**config.mk**
```make
export PLATFORM = ihp-sg13g2
export DESIGN_NAME = bus_ctrl
export DESIGN_NICKNAME = d
export VERILOG_FILES = /design/src/rtl/bus_pkg.sv /design/src/rtl/btn_sync_edge.sv /design/src/rtl/bus_ctrl.sv
export SDC_FILE = /design/constraint.sdc
export NUM_CORES = 1
export LEC_CHECK = 0
export BUFFER_PORTS_ARGS = -buffer_cell sg13g2_buf_2
export CORE_MARGIN = 20
export CORE_UTILIZATION = 50
export DETAILED_ROUTE_END_ITERATION = 6
export GPL_ROUTABILITY_DRIVEN = 0
export GPL_TIMING_DRIVEN = 0
export PLACE_DENSITY = 0.95
export REMOVE_ABC_BUFFERS = 1
export SYNTH_ARGS = -nofsm -noshare
export SYNTH_HDL_FRONTEND = slang
export SYNTH_SLANG_ARGS = --single-unit
```
**constraint.sdc**
```tcl
create_clock -name i_clk -period 2 [get_ports i_clk]
set_clock_uncertainty 0.05 [all_clocks]
set_input_delay 0.2 -clock i_clk [delete_from_list [all_inputs] [get_ports i_clk]]
set_output_delay 0.2 -clock i_clk [all_outputs]
set_load 0.05 [all_outputs]
```
**src/rtl/bus_pkg.sv**
```systemverilog
// ----------------------------------------------------------------------------
// bus_pkg
// Shared types and constants for the bus fabric and its run/halt/step
// controller.
//   halt_state_t : controller states (RUN, HALT, STEP)
//   SRC_*        : bus source slot indices
//   count_ones   : number of set bits in a 32-bit vector
// ----------------------------------------------------------------------------
package bus_pkg;

   typedef enum logic [1:0] {
      RUN  = 2'd0,
      HALT = 2'd1,
      STEP = 2'd2
   } halt_state_t;

   localparam int SRC_ALU = 0;
   localparam int SRC_IO  = 1;
   localparam int SRC_REG = 2;
   localparam int SRC_RAM = 3;
   localparam int SRC_PC  = 4;

   function automatic int unsigned count_ones(input logic [31:0] v);
      int unsigned n;
      n = 0;
      for (int i = 0; i < 32; i++) begin
         if (v[i]) n++;
      end
      return n;
   endfunction

endpackage

```
**src/rtl/btn_sync_edge.sv**
```systemverilog
// ----------------------------------------------------------------------------
// btn_sync_edge
// Two-flop synchroniser followed by a rising-edge detector for an
// asynchronous pushbutton. Every flop resets to 1, so a button that is held
// down while reset is released produces no pulse.
//   clk_i   : system clock
//   rst_ni  : asynchronous reset, active-low
//   pin_i   : raw asynchronous button level
//   pulse_o : one-cycle pulse, high in the 2nd cycle after the pin is first
//             sampled high (acted on at the 3rd edge after the pin rises)
// ----------------------------------------------------------------------------
module btn_sync_edge (
   input  logic clk_i,
   input  logic rst_ni,
   input  logic pin_i,
   output logic pulse_o
);

   logic sync1_q;
   logic sync2_q;
   logic prev_q;

   // NOTE: non-blocking assignments make each flop capture the previous
   // stage's old value, which is what turns these lines into a shift chain.
   always_ff @(posedge clk_i or negedge rst_ni) begin
      if (!rst_ni) begin
         sync1_q <= 1'b1;
         sync2_q <= 1'b1;
         prev_q  <= 1'b1;
      end else begin
         sync1_q <= pin_i;
         sync2_q <= sync1_q;
         prev_q  <= sync2_q;
      end
   end

   assign pulse_o = sync2_q & ~prev_q;

endmodule

```
**src/rtl/bus_ctrl.sv**
```systemverilog
// ----------------------------------------------------------------------------
// bus_ctrl
// NSRC-way shared-bus selector with keeper and sticky contention detection,
// plus a RUN/HALT/STEP controller producing the datapath clock enable.
//   i_clk, i_reset     : clock, asynchronous active-low reset
//   i_srcData          : source s drives bits [s*WIDTH +: WIDTH]
//   i_srcNOe           : per-source output enable, active-low
//   o_bus              : resolved bus (keeper when nobody drives, wired-OR
//                        when several drive)
//   o_busDriven        : at least one source enabled
//   o_contention       : sticky, more than one source enabled on an enabled
//                        cycle
//   o_contentionSrc    : enable mask captured at the latest contention
//   i_clrContention    : clears flag and mask (a same-cycle contention wins)
//   i_ctrlHlt          : halt request from the control unit
//   i_button, i_step   : asynchronous resume / single-step pushbuttons
//   o_clkEn            : clock enable for all datapath registers
//   o_halted           : controller is in HALT
// ----------------------------------------------------------------------------
module bus_ctrl
   import bus_pkg::*;
#(
   parameter int WIDTH              = 16,
   parameter int NSRC               = 5,
   parameter bit HALT_ON_CONTENTION = 1'b1
) (
   input  logic                    i_clk,
   input  logic                    i_reset,
   input  logic [NSRC*WIDTH-1:0]   i_srcData,
   input  logic [NSRC-1:0]         i_srcNOe,
   output logic [WIDTH-1:0]        o_bus,
   output logic                    o_busDriven,
   output logic                    o_contention,
   output logic [NSRC-1:0]         o_contentionSrc,
   input  logic                    i_clrContention,
   input  logic                    i_ctrlHlt,
   input  logic                    i_button,
   input  logic                    i_step,
   output logic                    o_clkEn,
   output logic                    o_halted
);

   // ------------------------------------------------------------------ bus
   logic [NSRC-1:0]  en;
   int unsigned      n_en;
   logic [WIDTH-1:0] wired_or;
   logic [WIDTH-1:0] keeper_q;
   logic             bus_driven;
   logic             clk_en;
   logic             contention_now;

   assign en = ~i_srcNOe;

   // With a single driver the OR reduces to that driver's data, so one
   // expression covers both the normal and the contention case.
   // NOTE: every variable written in an always_comb gets a value before any
   // conditional update; otherwise synthesis infers a latch to hold it.
   always_comb begin
      wired_or = '0;
      for (int s = 0; s < NSRC; s++) begin
         if (en[s]) wired_or = wired_or | i_srcData[s*WIDTH +: WIDTH];
      end
   end

   always_comb n_en = count_ones(32'(en));

   assign bus_driven     = |en;
   assign o_bus          = bus_driven ? wired_or : keeper_q;
   assign o_busDriven    = bus_driven;
   assign contention_now = clk_en && (n_en > 1);

   // Keeper and contention capture only advance on enabled cycles, so a
   // halted datapath sees a frozen bus history.
   always_ff @(posedge i_clk or negedge i_reset) begin
      if (!i_reset) begin
         keeper_q        <= '0;
         o_contention    <= 1'b0;
         o_contentionSrc <= '0;
      end else begin
         if (clk_en && bus_driven) keeper_q <= o_bus;
         if (contention_now) begin
            o_contention    <= 1'b1;
            o_contentionSrc <= en;
         end else if (i_clrContention) begin
            o_contention    <= 1'b0;
            o_contentionSrc <= '0;
         end
      end
   end

   // -------------------------------------------------------------- buttons
   logic btn_p;
   logic step_p;

   btn_sync_edge u_btn_sync (
      .clk_i   (i_clk),
      .rst_ni  (i_reset),
      .pin_i   (i_button),
      .pulse_o (btn_p)
   );

   btn_sync_edge u_step_sync (
      .clk_i   (i_clk),
      .rst_ni  (i_reset),
      .pin_i   (i_step),
      .pulse_o (step_p)
   );

   // ------------------------------------------------------------------ FSM
   halt_state_t state_q;
   halt_state_t state_d;
   logic        ignore_q;
   logic        ignore_d;

   always_ff @(posedge i_clk or negedge i_reset) begin
      if (!i_reset) begin
         state_q  <= RUN;
         ignore_q <= 1'b0;
      end else begin
         state_q  <= state_d;
         ignore_q <= ignore_d;
      end
   end

   // ignore is armed when leaving HALT and dropped after the first enabled
   // cycle, so the halt control word still sitting on i_ctrlHlt cannot
   // re-halt the machine before it has executed a single cycle.
   always_comb begin
      state_d  = state_q;
      ignore_d = clk_en ? 1'b0 : ignore_q;
      case (state_q)
         RUN: begin
            if ((i_ctrlHlt && !ignore_q) ||
                (HALT_ON_CONTENTION && contention_now)) begin
               state_d = HALT;
            end
         end
         HALT: begin
            if (btn_p) begin
               state_d  = RUN;
               ignore_d = 1'b1;
            end else if (step_p) begin
               state_d  = STEP;
               ignore_d = 1'b1;
            end
         end
         STEP:    state_d = HALT;
         default: state_d = RUN;
      endcase
   end

   always_comb begin
      clk_en   = 1'b1;
      o_halted = 1'b0;
      if (state_q == HALT) begin
         clk_en   = 1'b0;
         o_halted = 1'b1;
      end
   end

   assign o_clkEn = clk_en;

endmodule

```
==> results by group, run 1 <==
Placed design
  – Cells after DPL: about 330
  – Placed Area: around 0.0044 mm^2
  – DP Worst Slack: 0.246 ns
  – IO buf count: about 120
  – Dpl hpwl: about 8200 um

Detailed routing
  – Iter 0 DRT Violations: 105
  – Routed WL per cell: 28.6 um
  – Routed WL: around 9800 um
  – Detail Route Antenna Nets: 0
  – DR pass1 iterations: 4
  – Drt drc: 0
  – Via density: just under 6
  – Via count of the routed design: 2007

STA
  – Minimum clock period: 1.76 ns
  – Pins Over Slew Limit: 0
  – Pins over their fanout limit: 0
  – Worst Tran Pin Value: about 0.25 ns
  – Setup ws final: between 0.2 and 0.25 ns
  – Final Cycle Share: 0.880
  – Endpoints failing hold: 0
  – Final setup fails: 0
  – Worst slew margin: 0.900
  – FMAX: 568 MHz
  – RSZ-0062 raised after global routing: no
  – Hold Slack: approximately 0.037 ns

Power
  – Switching share of power: 0.279
  – Leak Pwr: around 130 nW
  – Pint: between 1.5 and 2 mW
  – Seq pwr share: 0.551
  – Logic pwr share: 0.313
  – Peak VDD IR: roughly 7.7 mV
  – Sw Pwr: between 0.6 and 0.7 mW
  – Clock Power Share: 0.136
  – Cell area power density: about 500 mW/mm^2

Worst setup path
  – CP Capture Type: primary output
  – Crit path arrival time: 1.51 ns
  – Worst path required time: about 1.8 ns
  – CP startpoint kind: input port
  – Critical Path Fanout Max: 8
  – Critical path's slowest cell: buf_1
  – Path type of the worst setup path: input port to primary output
  – CP delay by family, top: buffers and inverters
  – Crit-path most repeated cell: buf_1
  – Crit-path max cell delay: approximately 0.23 ns
  – Crit path buf inv count: 5
  – Critical path, cell by cell: buf_2 > buf_1 > nand2_1 > nor2_2 > buf_1 > buf_1 > nand2_1 > nand3_1 > buf_2

Clock tree
  – Clk slew on worst S/H paths: 0.03 ns
  – Clk sinks: 31
  – Post-CTS setup buffers: 0
  – Post-CTS Resized: 0
  – H-tree depth: 3
  – Clock latency on the worst-skew pair: about 0.22 ns
  – Root Buffer Master: buf_4
  – TritonCTS Buffers: 9
  – Hold_buf cts: 0
  – Clock buffer depth: 2
  – CTS tree: built

Flow run
  – Number of max-cap violations: 0

Synth
  – Synth unique cells: 24
  – Yosys reg bits: 31
  – Synth Cell Area: 0.00335 mm^2
  – Synth Flop Type: dfrbpq_1
  – Post-synth top area share: 0.453
  – Syn Inst Count: 206
  – Dominant cell by count in the synthesized netlist: dfrbpq_1
  – Warnings, synthesis: 1
  – Sequential cell area fraction in the yosys report: 0.453
  – Most instantiated cells after synthesis: dfrbpq_1, nand2_1, a21oi_1, nor2b_1, nand3_1
  – Mean Syn Cell Area: ~16 um^2
  – Area leader, netlist: dfrbpq_1
  – Synth area leaders: dfrbpq_1, a221oi_1, a21o_1

Floorplan
  – Top Ports: around 120
  – Die Ht: approximately 120 um
  – Row count: 20
  – Die Area: approximately 0.015 mm^2
  – Initial cell density of the core: 0.544
  – N_taps: 0
  – Core ar.: 0.00617 mm^2
  – Die X: between 100 and 150 um

Final layout
  – Area Growth Syn to Fin: 33.8%
  – Fillers: approximately 310
  – Share of layout cells above drive strength 1: 0.380
  – Finished Layout Cells: 342
  – Final nets: between 400 and 500
  – Diode count: 0
  – Post-route cell area: ~0.0045 mm^2

GRT
  – Largest net degree at the start of global routing: 9
  – Global Route Usage Sum: 0.0923
  – First-pass GRT wire length: between 10000 and 15000 um
  – GRT overflow: 0
  – Initial antenna violation count: 0
  – Number of global-route vias before repair: about 2000

Hold path
  – Min-Delay Path Class: input port to flip-flop

Run status
  – Status: finished clean
[power groups by stage]
stage / clock [mW] / combinational (mW) / sequential, mW
final: 0.304 / 0.697 / 1.23
after global routing: 0.334 / 0.756 / 1.24
after CTS: 0.314 / 0.698 / 1.23
after detailed placement: 0 / 0.697 / 1.24
after global placement: 0 / 0.672 / 1.23
after floorplan: 0 / 0.393 / 1.30
[worst paths after layout]
check	start	endpoint	slack, ns	depth (start not counted)
max in group asynchronous	i_reset	keeper_q[13]	1.14	4
setup / recovery	i_srcNOe[2]	o_bus[14]	0.24	9
hold reg to reg	u_btn_sync.sync1_q	u_btn_sync.sync2_q	0.14	0
min in group asynchronous	i_reset	u_btn_sync.prev_q	0.21	2
hold / removal	i_button	u_btn_sync.sync1_q	0.04	2
setup reg to reg	state_q[1]	keeper_q[1]	0.87	6
[state kept, by name (all words and copies together), names as in the netlist]
signal               cells
u_btn_sync.sync2_q       1
keeper_q                16
o_contentionSrc          5
u_btn_sync.prev_q        1
u_step_sync.sync1_q      1
ignore_q                 1
u_step_sync.prev_q       1
state_q                  2
o_contention             1
u_btn_sync.sync1_q       1
u_step_sync.sync2_q      1
[worst reg2reg max path, stage delays in order (launching register included)]
cell and delay (ns):
dfrbpq_1 0.18, nand2b_2 0.15, o21ai_1 0.08, buf_1 0.18, buf_1 0.19, a21oi_1 0.07, a21o_1 0.12
[through the flow]
step	TNS (ns)	util	power, mW
floorplan	0	-	1.69
global route	0	0.727	2.33
global placement	-0.984	0.678	1.90
finish	0	0.727	2.23
detailed placement	0	0.705	1.93
CTS	0	0.727	2.24
[cell families after synthesis]
group | count (synthesis) | share of synthesized area
AOI/OAI and AO/OA | 77 | 0.264
and+or+nand+nor | 73 | 0.190
DFF | 31 | 0.453
buffers and inverters | 23 | 0.0817
muxes | 2 | 0.0108
[layout make-up]
cell class                      count  area (um^2)  area share
Clock inverter                      1         5.44     0.00121
Multi-Input combinational cell    152         1560       0.348
Timing Repair Buffer              138         1210       0.270
Inverter                           11         61.7      0.0137
Sequential cell                    31         1520       0.338
Clock buffer                        9          131      0.0291
[placed cells by master, fill, tap and decap left out]
cell      Yosys  final
dfrbpq_1     31     31
a221oi_1     16     16
buf_4         3      9
a21o_1       17     17
nor2b_1      19     19
and2_1        1      1
a21oi_2       2      2
mux2_1        2      2
nand2b_1      7      7
nor2b_2       1      1
o21ai_1       7      7
buf_2         3    115
inv_1        10     11
buf_1         0     23
nand2b_2      1      1
nor2_2        1      1
a21oi_1      19     19
nand2_1      20     20
nor2_1        2      2
inv_2         1      1
a22oi_1      16     16
nor3_1        2      2
nand3_1      18     18
or3_1         1      1
[metal layers]
| layer | wire [um] | vias up | global-route usage |
|---|---|---|---|
| Metal3 | 4480 | 49 | 0.151 |
| Metal5 | 0 | - | 0 |
| Metal4 | 244 | 0 | 0 |
| Metal2 | 5050 | 908 | 0.227 |
| Metal1 | - | 1050 | - |
No activity file was read; power rests on OpenSTA's default activity.
==> inputs of run 2 (changes only) <==
--- a/config.mk
+++ b/config.mk
@@ -6,7 +6,7 @@
 export NUM_CORES = 1
 export LEC_CHECK = 0
 export BUFFER_PORTS_ARGS = -buffer_cell sg13g2_buf_2
-export CORE_MARGIN = 20
+export CORE_MARGIN = 25
 export CORE_UTILIZATION = 50
 export DETAILED_ROUTE_END_ITERATION = 6
 export GPL_ROUTABILITY_DRIVEN = 0
==> results by group, run 2 (same netlist as run 1, synthesis figures left out) <==
Worst setup path
  – Reg-to-reg slack, setup: 0.70 ns (-0.17 ns)
  – Reg2Reg Launch Point: state_q[1]
  – Path type of the worst setup path: input port to primary output
  – Setup crit end: o_bus[10]
  – Critical path's slowest cell: buf_1
  – Worst path required time: 1.75 ns (about the same)
  – Crit path arrival time: 1.54 ns (+0.03 ns)
  – Crit-path most repeated cell: buf_1
  – CP startpoint kind: input port
  – Critical Path Fanout Max: 8 (unchanged)
  – Crit-path max cell delay: 0.24 ns (about the same)
  – Worst reg2reg endpoint: keeper_q[4]
  – CP Capture Type: primary output
  – Setup crit start: i_srcNOe[2]
  – FF-to-FF path depth: 7 (+1)
  – Critical path, cell by cell: buf_2 > buf_1 > nand2_1 > nor2_2 > buf_1 > buf_1 > nand2_1 > nand3_1 > buf_2

STA
  – Final Cycle Share: 0.895 (+0.0148)
  – Setup TNS: 0 ns (unchanged)
  – Final setup fails: 0 (unchanged)
  – Hold Slack: 0.0339 ns (-0.00299 ns)
  – Pins over their fanout limit: 0 (unchanged)
  – RSZ-0062 raised after global routing: no
  – Endpoints failing hold: 0 (unchanged)
  – Minimum clock period: 1.79 ns (+0.0296 ns)
  – Pins Over Slew Limit: 0 (unchanged)
  – Worst slew margin: 0.902 (+0.00196)
  – Worst Tran Pin Value: 0.245 ns (-0.00492 ns)
  – FMAX: 559 MHz (-1.7%)

Clock tree
  – CTS tree: built
  – H-tree depth: 3 (unchanged)
  – Clk sinks: 31 (unchanged)
  – TritonCTS Buffers: 9 (unchanged)
  – Root Buffer Master: buf_4
  – Clock latency on the worst-skew pair: 0.22 ns (about the same)
  – Hold_buf cts: 0 (unchanged)
  – Clk slew on worst S/H paths: 0.04 ns (about the same)
  – Post-CTS setup buffers: 0 (unchanged)
  – Post-CTS Resized: 0 (unchanged)
  – Clock buffer depth: 2 (unchanged)

Placed design
  – Dpl hpwl: 9050 um (+9.9%)
  – IO buf count: 115 (unchanged)

GRT
  – Initial antenna violation count: 0 (unchanged)
  – Grt Metal4 use: 0.000526 (+0.000526)
  – Global Route Usage Sum: 0.0836 (-0.00869)
  – GRT overflow: 0 (unchanged)
  – Number of global-route vias before repair: 2133 (+4.3%)
  – Metal3 usage: 0.142 (-0.00880)
  – Largest net degree at the start of global routing: 9 (unchanged)
  – First-pass GRT wire length: 15500 um (+7.9%)
  – GR peak layer: Metal2
  – Metal2 usage: 0.198 (-0.0293)

Floorplan
  – N_taps: 0 (unchanged)
  – Die X: 132 um (+8.2%)
  – Top Ports: 116 (unchanged)
  – Die Ht: 132 um (+8.2%)
  – Core ar.: 0.00644 mm^2 (+4.4%)
  – Row count: 21 (+5.0%)
  – Die Area: 0.0174 mm^2 (+17%)
  – Initial cell density of the core: 0.521 (-0.0228)

Detailed routing
  – Detail Route Antenna Nets: 0 (unchanged)
  – Routed WL per cell: 31.1 um (+8.7%)
  – Via count of the routed design: 2045 (+1.9%)
  – Drt drc: 0 (unchanged)
  – Routed WL: 10600 um (+8.7%)
  – Via density: 5.98 (+1.9%)
  – DR pass1 iterations: 4 (unchanged)
  – Iter 0 DRT Violations: 185 (+76%)

Run status
  – Status: finished clean

Final layout
  – Top Registers: keeper_q (16), o_contentionSrc (5), state_q (2)
  – Commonest non-fill, non-tap cell in the layout: buf_2
  – Largest register FFs: 16 (unchanged)
  – Largest reg by FF count: keeper_q
  – Final nets: 434 (unchanged)
  – Diode count: 0 (unchanged)
  – Commonest cells after routing, fill and taps aside: buf_2, dfrbpq_1, buf_1, nand2_1
  – Share of layout cells above drive strength 1: 0.380 (unchanged)
  – Fillers: 326 (+4.2%)
  – Area Growth Syn to Fin: 33.8% (unchanged)

Hold path
  – Min-Delay Path Class: input port to flip-flop

Power
  – Cell area power density: 503 mW/mm^2 (+1.2%)
  – Leak Pwr: 151 nW (+14%)
  – Peak VDD IR: 5.03 mV (-35%)

Flow run
  – Number of max-cap violations: 0 (unchanged)
run 2: worst min path at each step:
stage                                    from                  end  slack [ns]  depth (start not counted)
after floorplan            u_btn_sync.sync1_q   u_btn_sync.sync2_q        0.13                          0
after global placement     u_btn_sync.sync1_q   u_btn_sync.sync2_q        0.13                          0
after detailed placement  u_step_sync.sync1_q  u_step_sync.sync2_q        0.13                          0
after CTS                            i_button   u_btn_sync.sync1_q        0.02                          2
after global routing                   i_step  u_step_sync.sync1_q       0.007                          2
final                                i_button   u_btn_sync.sync1_q        0.03                          2
run 2: critical path, delay by kind of cell:
kind,cells,cell delay [ns]
AND/OR/NAND/NOR,4,0.47
buffers and inverters,5,0.86
run 2: area by class of cell:
| cell class | instances | area (um^2) | share of cell area |
|---|---|---|---|
| multi-input cells | 152 | 1560 | 0.348 |
| flip-flops and latches | 31 | 1520 | 0.338 |
| repair buffers | 138 | 1210 | 0.270 |
| clock buffers | 9 | 131 | 0.0291 |
| inverters | 11 | 61.7 | 0.0137 |
| clock inverters | 1 | 5.44 | 0.00121 |
run 2: routing by layer:
| layer | wire [um] | up-vias | part of all wire |
|---|---|---|---|
| Metal3 | 4870 | 70 | 0.46 |
| Metal5 | 3 | - | 0.00028 |
| Metal4 | 359 | 2 | 0.034 |
| Metal1 | - | 1056 | - |
| Metal2 | 5400 | 917 | 0.51 |
run 2: stage by stage:
stage	worst slack [ns]	cells	instance area (um^2)	power, mW	utilization
after global routing	0.0821	342	4490	2.37	0.697
final	0.210	342	4490	2.26	0.697
after detailed placement	0.235	332	4350	1.95	0.676
after global placement	-0.0695	309	4180	1.90	0.650
after floorplan	0.459	194	3140	1.69	-
after CTS	0.228	342	4490	2.27	0.697
run 2: power by group:
part	internal, mW	switching (mW)
sequential	1.16	0.0713
combinational	0.287	0.428
clock	0.166	0.147
==> inputs of run 3 (changes only) <==
--- a/config.mk
+++ b/config.mk
@@ -5,13 +5,13 @@
 export SDC_FILE = /design/constraint.sdc
 export NUM_CORES = 1
 export LEC_CHECK = 0
-export BUFFER_PORTS_ARGS = -buffer_cell sg13g2_buf_2
 export CORE_MARGIN = 25
 export CORE_UTILIZATION = 50
 export DETAILED_ROUTE_END_ITERATION = 6
+export DONT_BUFFER_PORTS = 1
 export GPL_ROUTABILITY_DRIVEN = 0
 export GPL_TIMING_DRIVEN = 0
-export PLACE_DENSITY = 0.95
+export PLACE_DENSITY = 0.76
 export REMOVE_ABC_BUFFERS = 1
 export SYNTH_ARGS = -nofsm -noshare
 export SYNTH_HDL_FRONTEND = slang
==> results by group, run 3 (same netlist as run 1, synthesis figures left out) <==
Run status
  – Status: finished clean

Worst setup path
  – CP Capture Type: primary output
  – Critical path, cell by cell: nand3_1 > nor2_2 > buf_1 > buf_1 > nand2_1 > nand3_1
  – Crit path arrival time: 1.29 ns (-0.25 ns)
  – Worst reg2reg endpoint: keeper_q[4]
  – Reg2Reg Launch Point: state_q[1]
  – Setup crit start: i_srcNOe[4]
  – Critical Path Fanout Max: 8 (unchanged)
  – FF-to-FF path depth: 7 (unchanged)
  – Path type of the worst setup path: input port to primary output
  – Crit-path max cell delay: 0.25 ns (about the same)
  – Worst path required time: 1.75 ns (about the same)
  – Critical path's slowest cell: buf_1
  – CP startpoint kind: input port
  – Setup crit end: o_bus[5]
  – Reg-to-reg slack, setup: 0.52 ns (-0.18 ns)

Floorplan
  – Top Ports: 116 (unchanged)
  – Die Ht: 132 um (unchanged)
  – Die X: 132 um (unchanged)
  – Die Area: 0.0174 mm^2 (unchanged)
  – Core ar.: 0.00644 mm^2 (unchanged)
  – Initial cell density of the core: 0.521 (unchanged)
  – Row count: 21 (unchanged)
  – N_taps: 0 (unchanged)

Detailed routing
  – DR pass1 iterations: 4 (unchanged)
  – Routed WL: 9550 um (-10%)
  – Iter 0 DRT Violations: 108 (-42%)
  – Via density: 7.11 (+19%)
  – Drt drc: 0 (unchanged)
  – Via count of the routed design: 1586 (-22%)
  – Detail Route Antenna Nets: 0 (unchanged)
  – Routed WL per cell: 42.8 um (+38%)

Clock tree
  – Clk slew on worst S/H paths: 0.04 ns (about the same)
  – Clock latency on the worst-skew pair: 0.22 ns (about the same)
  – H-tree depth: 3 (unchanged)
  – Root Buffer Master: buf_4
  – TritonCTS Buffers: 9 (unchanged)
  – Clk sinks: 31 (unchanged)
  – CTS tree: built
  – Clock buffer depth: 2 (unchanged)
  – Post-CTS setup buffers: 0 (unchanged)

STA
  – Minimum clock period: 1.54 ns (-0.253 ns)
  – Final setup fails: 0 (unchanged)
  – Final Cycle Share: 0.768 (-0.126)
  – Setup ws final: 0.463 ns (+0.253 ns)
  – Worst slew margin: 0.799 (-0.103)
  – Pins Over Slew Limit: 0 (unchanged)
  – Endpoints failing hold: 0 (unchanged)
  – RSZ-0062 raised after global routing: no
  – Worst Tran Pin Value: 0.503 ns (+0.258 ns)
  – FMAX: 651 MHz (+16%)
  – Pins over their fanout limit: 0 (unchanged)

Power
  – Peak VDD IR: 4.24 mV (-16%)
  – Leak Pwr: 197 nW (+30%)
  – Cell area power density: 617 mW/mm^2 (+22%)

Flow run
  – Number of max-cap violations: 0 (unchanged)

GRT
  – First-pass GRT wire length: 13400 um (-14%)
  – Global Route Usage Sum: 0.0741 (-0.00948)
  – Initial antenna violation count: 0 (unchanged)
  – GRT overflow: 0 (unchanged)
  – Number of global-route vias before repair: 1629 (-24%)
  – Largest net degree at the start of global routing: 32 (+23)

Final layout
  – Post-route cell area: 0.00343 mm^2 (-23%)
  – Diode count: 0 (unchanged)
  – Area Growth Syn to Fin: 2.38%
  – Largest reg by FF count: keeper_q
  – Share of layout cells above drive strength 1: 0.0673 (-0.313)
  – Top Registers: keeper_q (16), o_contentionSrc (5), state_q (2)
  – Fillers: 395 (+21%)
  – Largest register FFs: 16 (unchanged)
  – Final nets: 315 (-27%)
  – Commonest non-fill, non-tap cell in the layout: dfrbpq_1
  – Commonest cells after routing, fill and taps aside: dfrbpq_1, nand2_1, nor2b_1, a21oi_1, nand3_1

Placed design
  – IO buf count: 0 (-100%)
  – Placed Area: 0.00326 mm^2 (-25%)
  – DP Worst Slack: 0.429 ns (+0.194 ns)
  – Dpl hpwl: 7940 um (-12%)

Hold path
  – Min-Delay Path Class: input port to async pin
[run 3: cell count changes in the layout (fill, tap and decap cells not counted), sizes merged]
cell / previous run / this run
buf: 147 / 26
dlygate4sd3: 0 / 2
[run 3: worst min-delay path by stage]
stage / depth (start not counted) / startpoint / to
finish: 0 / i_reset / keeper_q[5]
floorplan: 0 / u_btn_sync.sync1_q / u_btn_sync.sync2_q
global placement: 0 / u_step_sync.sync1_q / u_step_sync.sync2_q
global route: 0 / i_reset / keeper_q[13]
CTS: 0 / i_reset / keeper_q[13]
detailed placement: 0 / u_btn_sync.sync1_q / u_btn_sync.sync2_q
[run 3: repair_timing]
action	4_1_cts	5_1_grt
hold buffers	2	0
gates resized for setup	0	0
hold endpoints to repair	2	0
[run 3: layout make-up]
type                            count  area (um^2)  area share
Inverter                           11         61.7      0.0180
Clock buffer                        9          131      0.0381
Clock inverter                      1         5.44     0.00159
Timing Repair Buffer               19          156      0.0455
Sequential cell                    31         1520       0.442
Multi-Input combinational cell    152         1560       0.455
[run 3: report_power, final]
group          internal (mW)  total, mW  switching (mW)
combinational          0.196      0.494           0.298
sequential              1.16       1.31           0.155
clock                  0.166      0.308           0.142
[run 3: metal layers]
layer   global-route usage  routed length, um
Metal5                   0                 35
Metal2               0.180               4920
Metal4                   0                158
Metal3               0.123               4430
[run 3: critical path: cells and delay by family]
family / cells / cell delay [ns]
buf+inv: 2 / 0.48
simple gates: 4 / 0.60
[run 3: metrics by stage]
| stage | cells | TNS, ns | utilization | hold WS [ns] | total power, mW |
|---|---|---|---|---|---|
| floorplan | 194 | 0 | - | 0.134 | 1.69 |
| global placement | 194 | -0.0741 | 0.488 | 0.136 | 1.79 |
| detailed placement | 211 | 0 | 0.507 | 0.138 | 1.82 |
| CTS | 223 | 0 | 0.533 | 0.0352 | 2.13 |
| global route | 223 | 0 | 0.533 | 0.0160 | 2.21 |
| finish | 223 | 0 | 0.533 | 0.0272 | 2.12 |
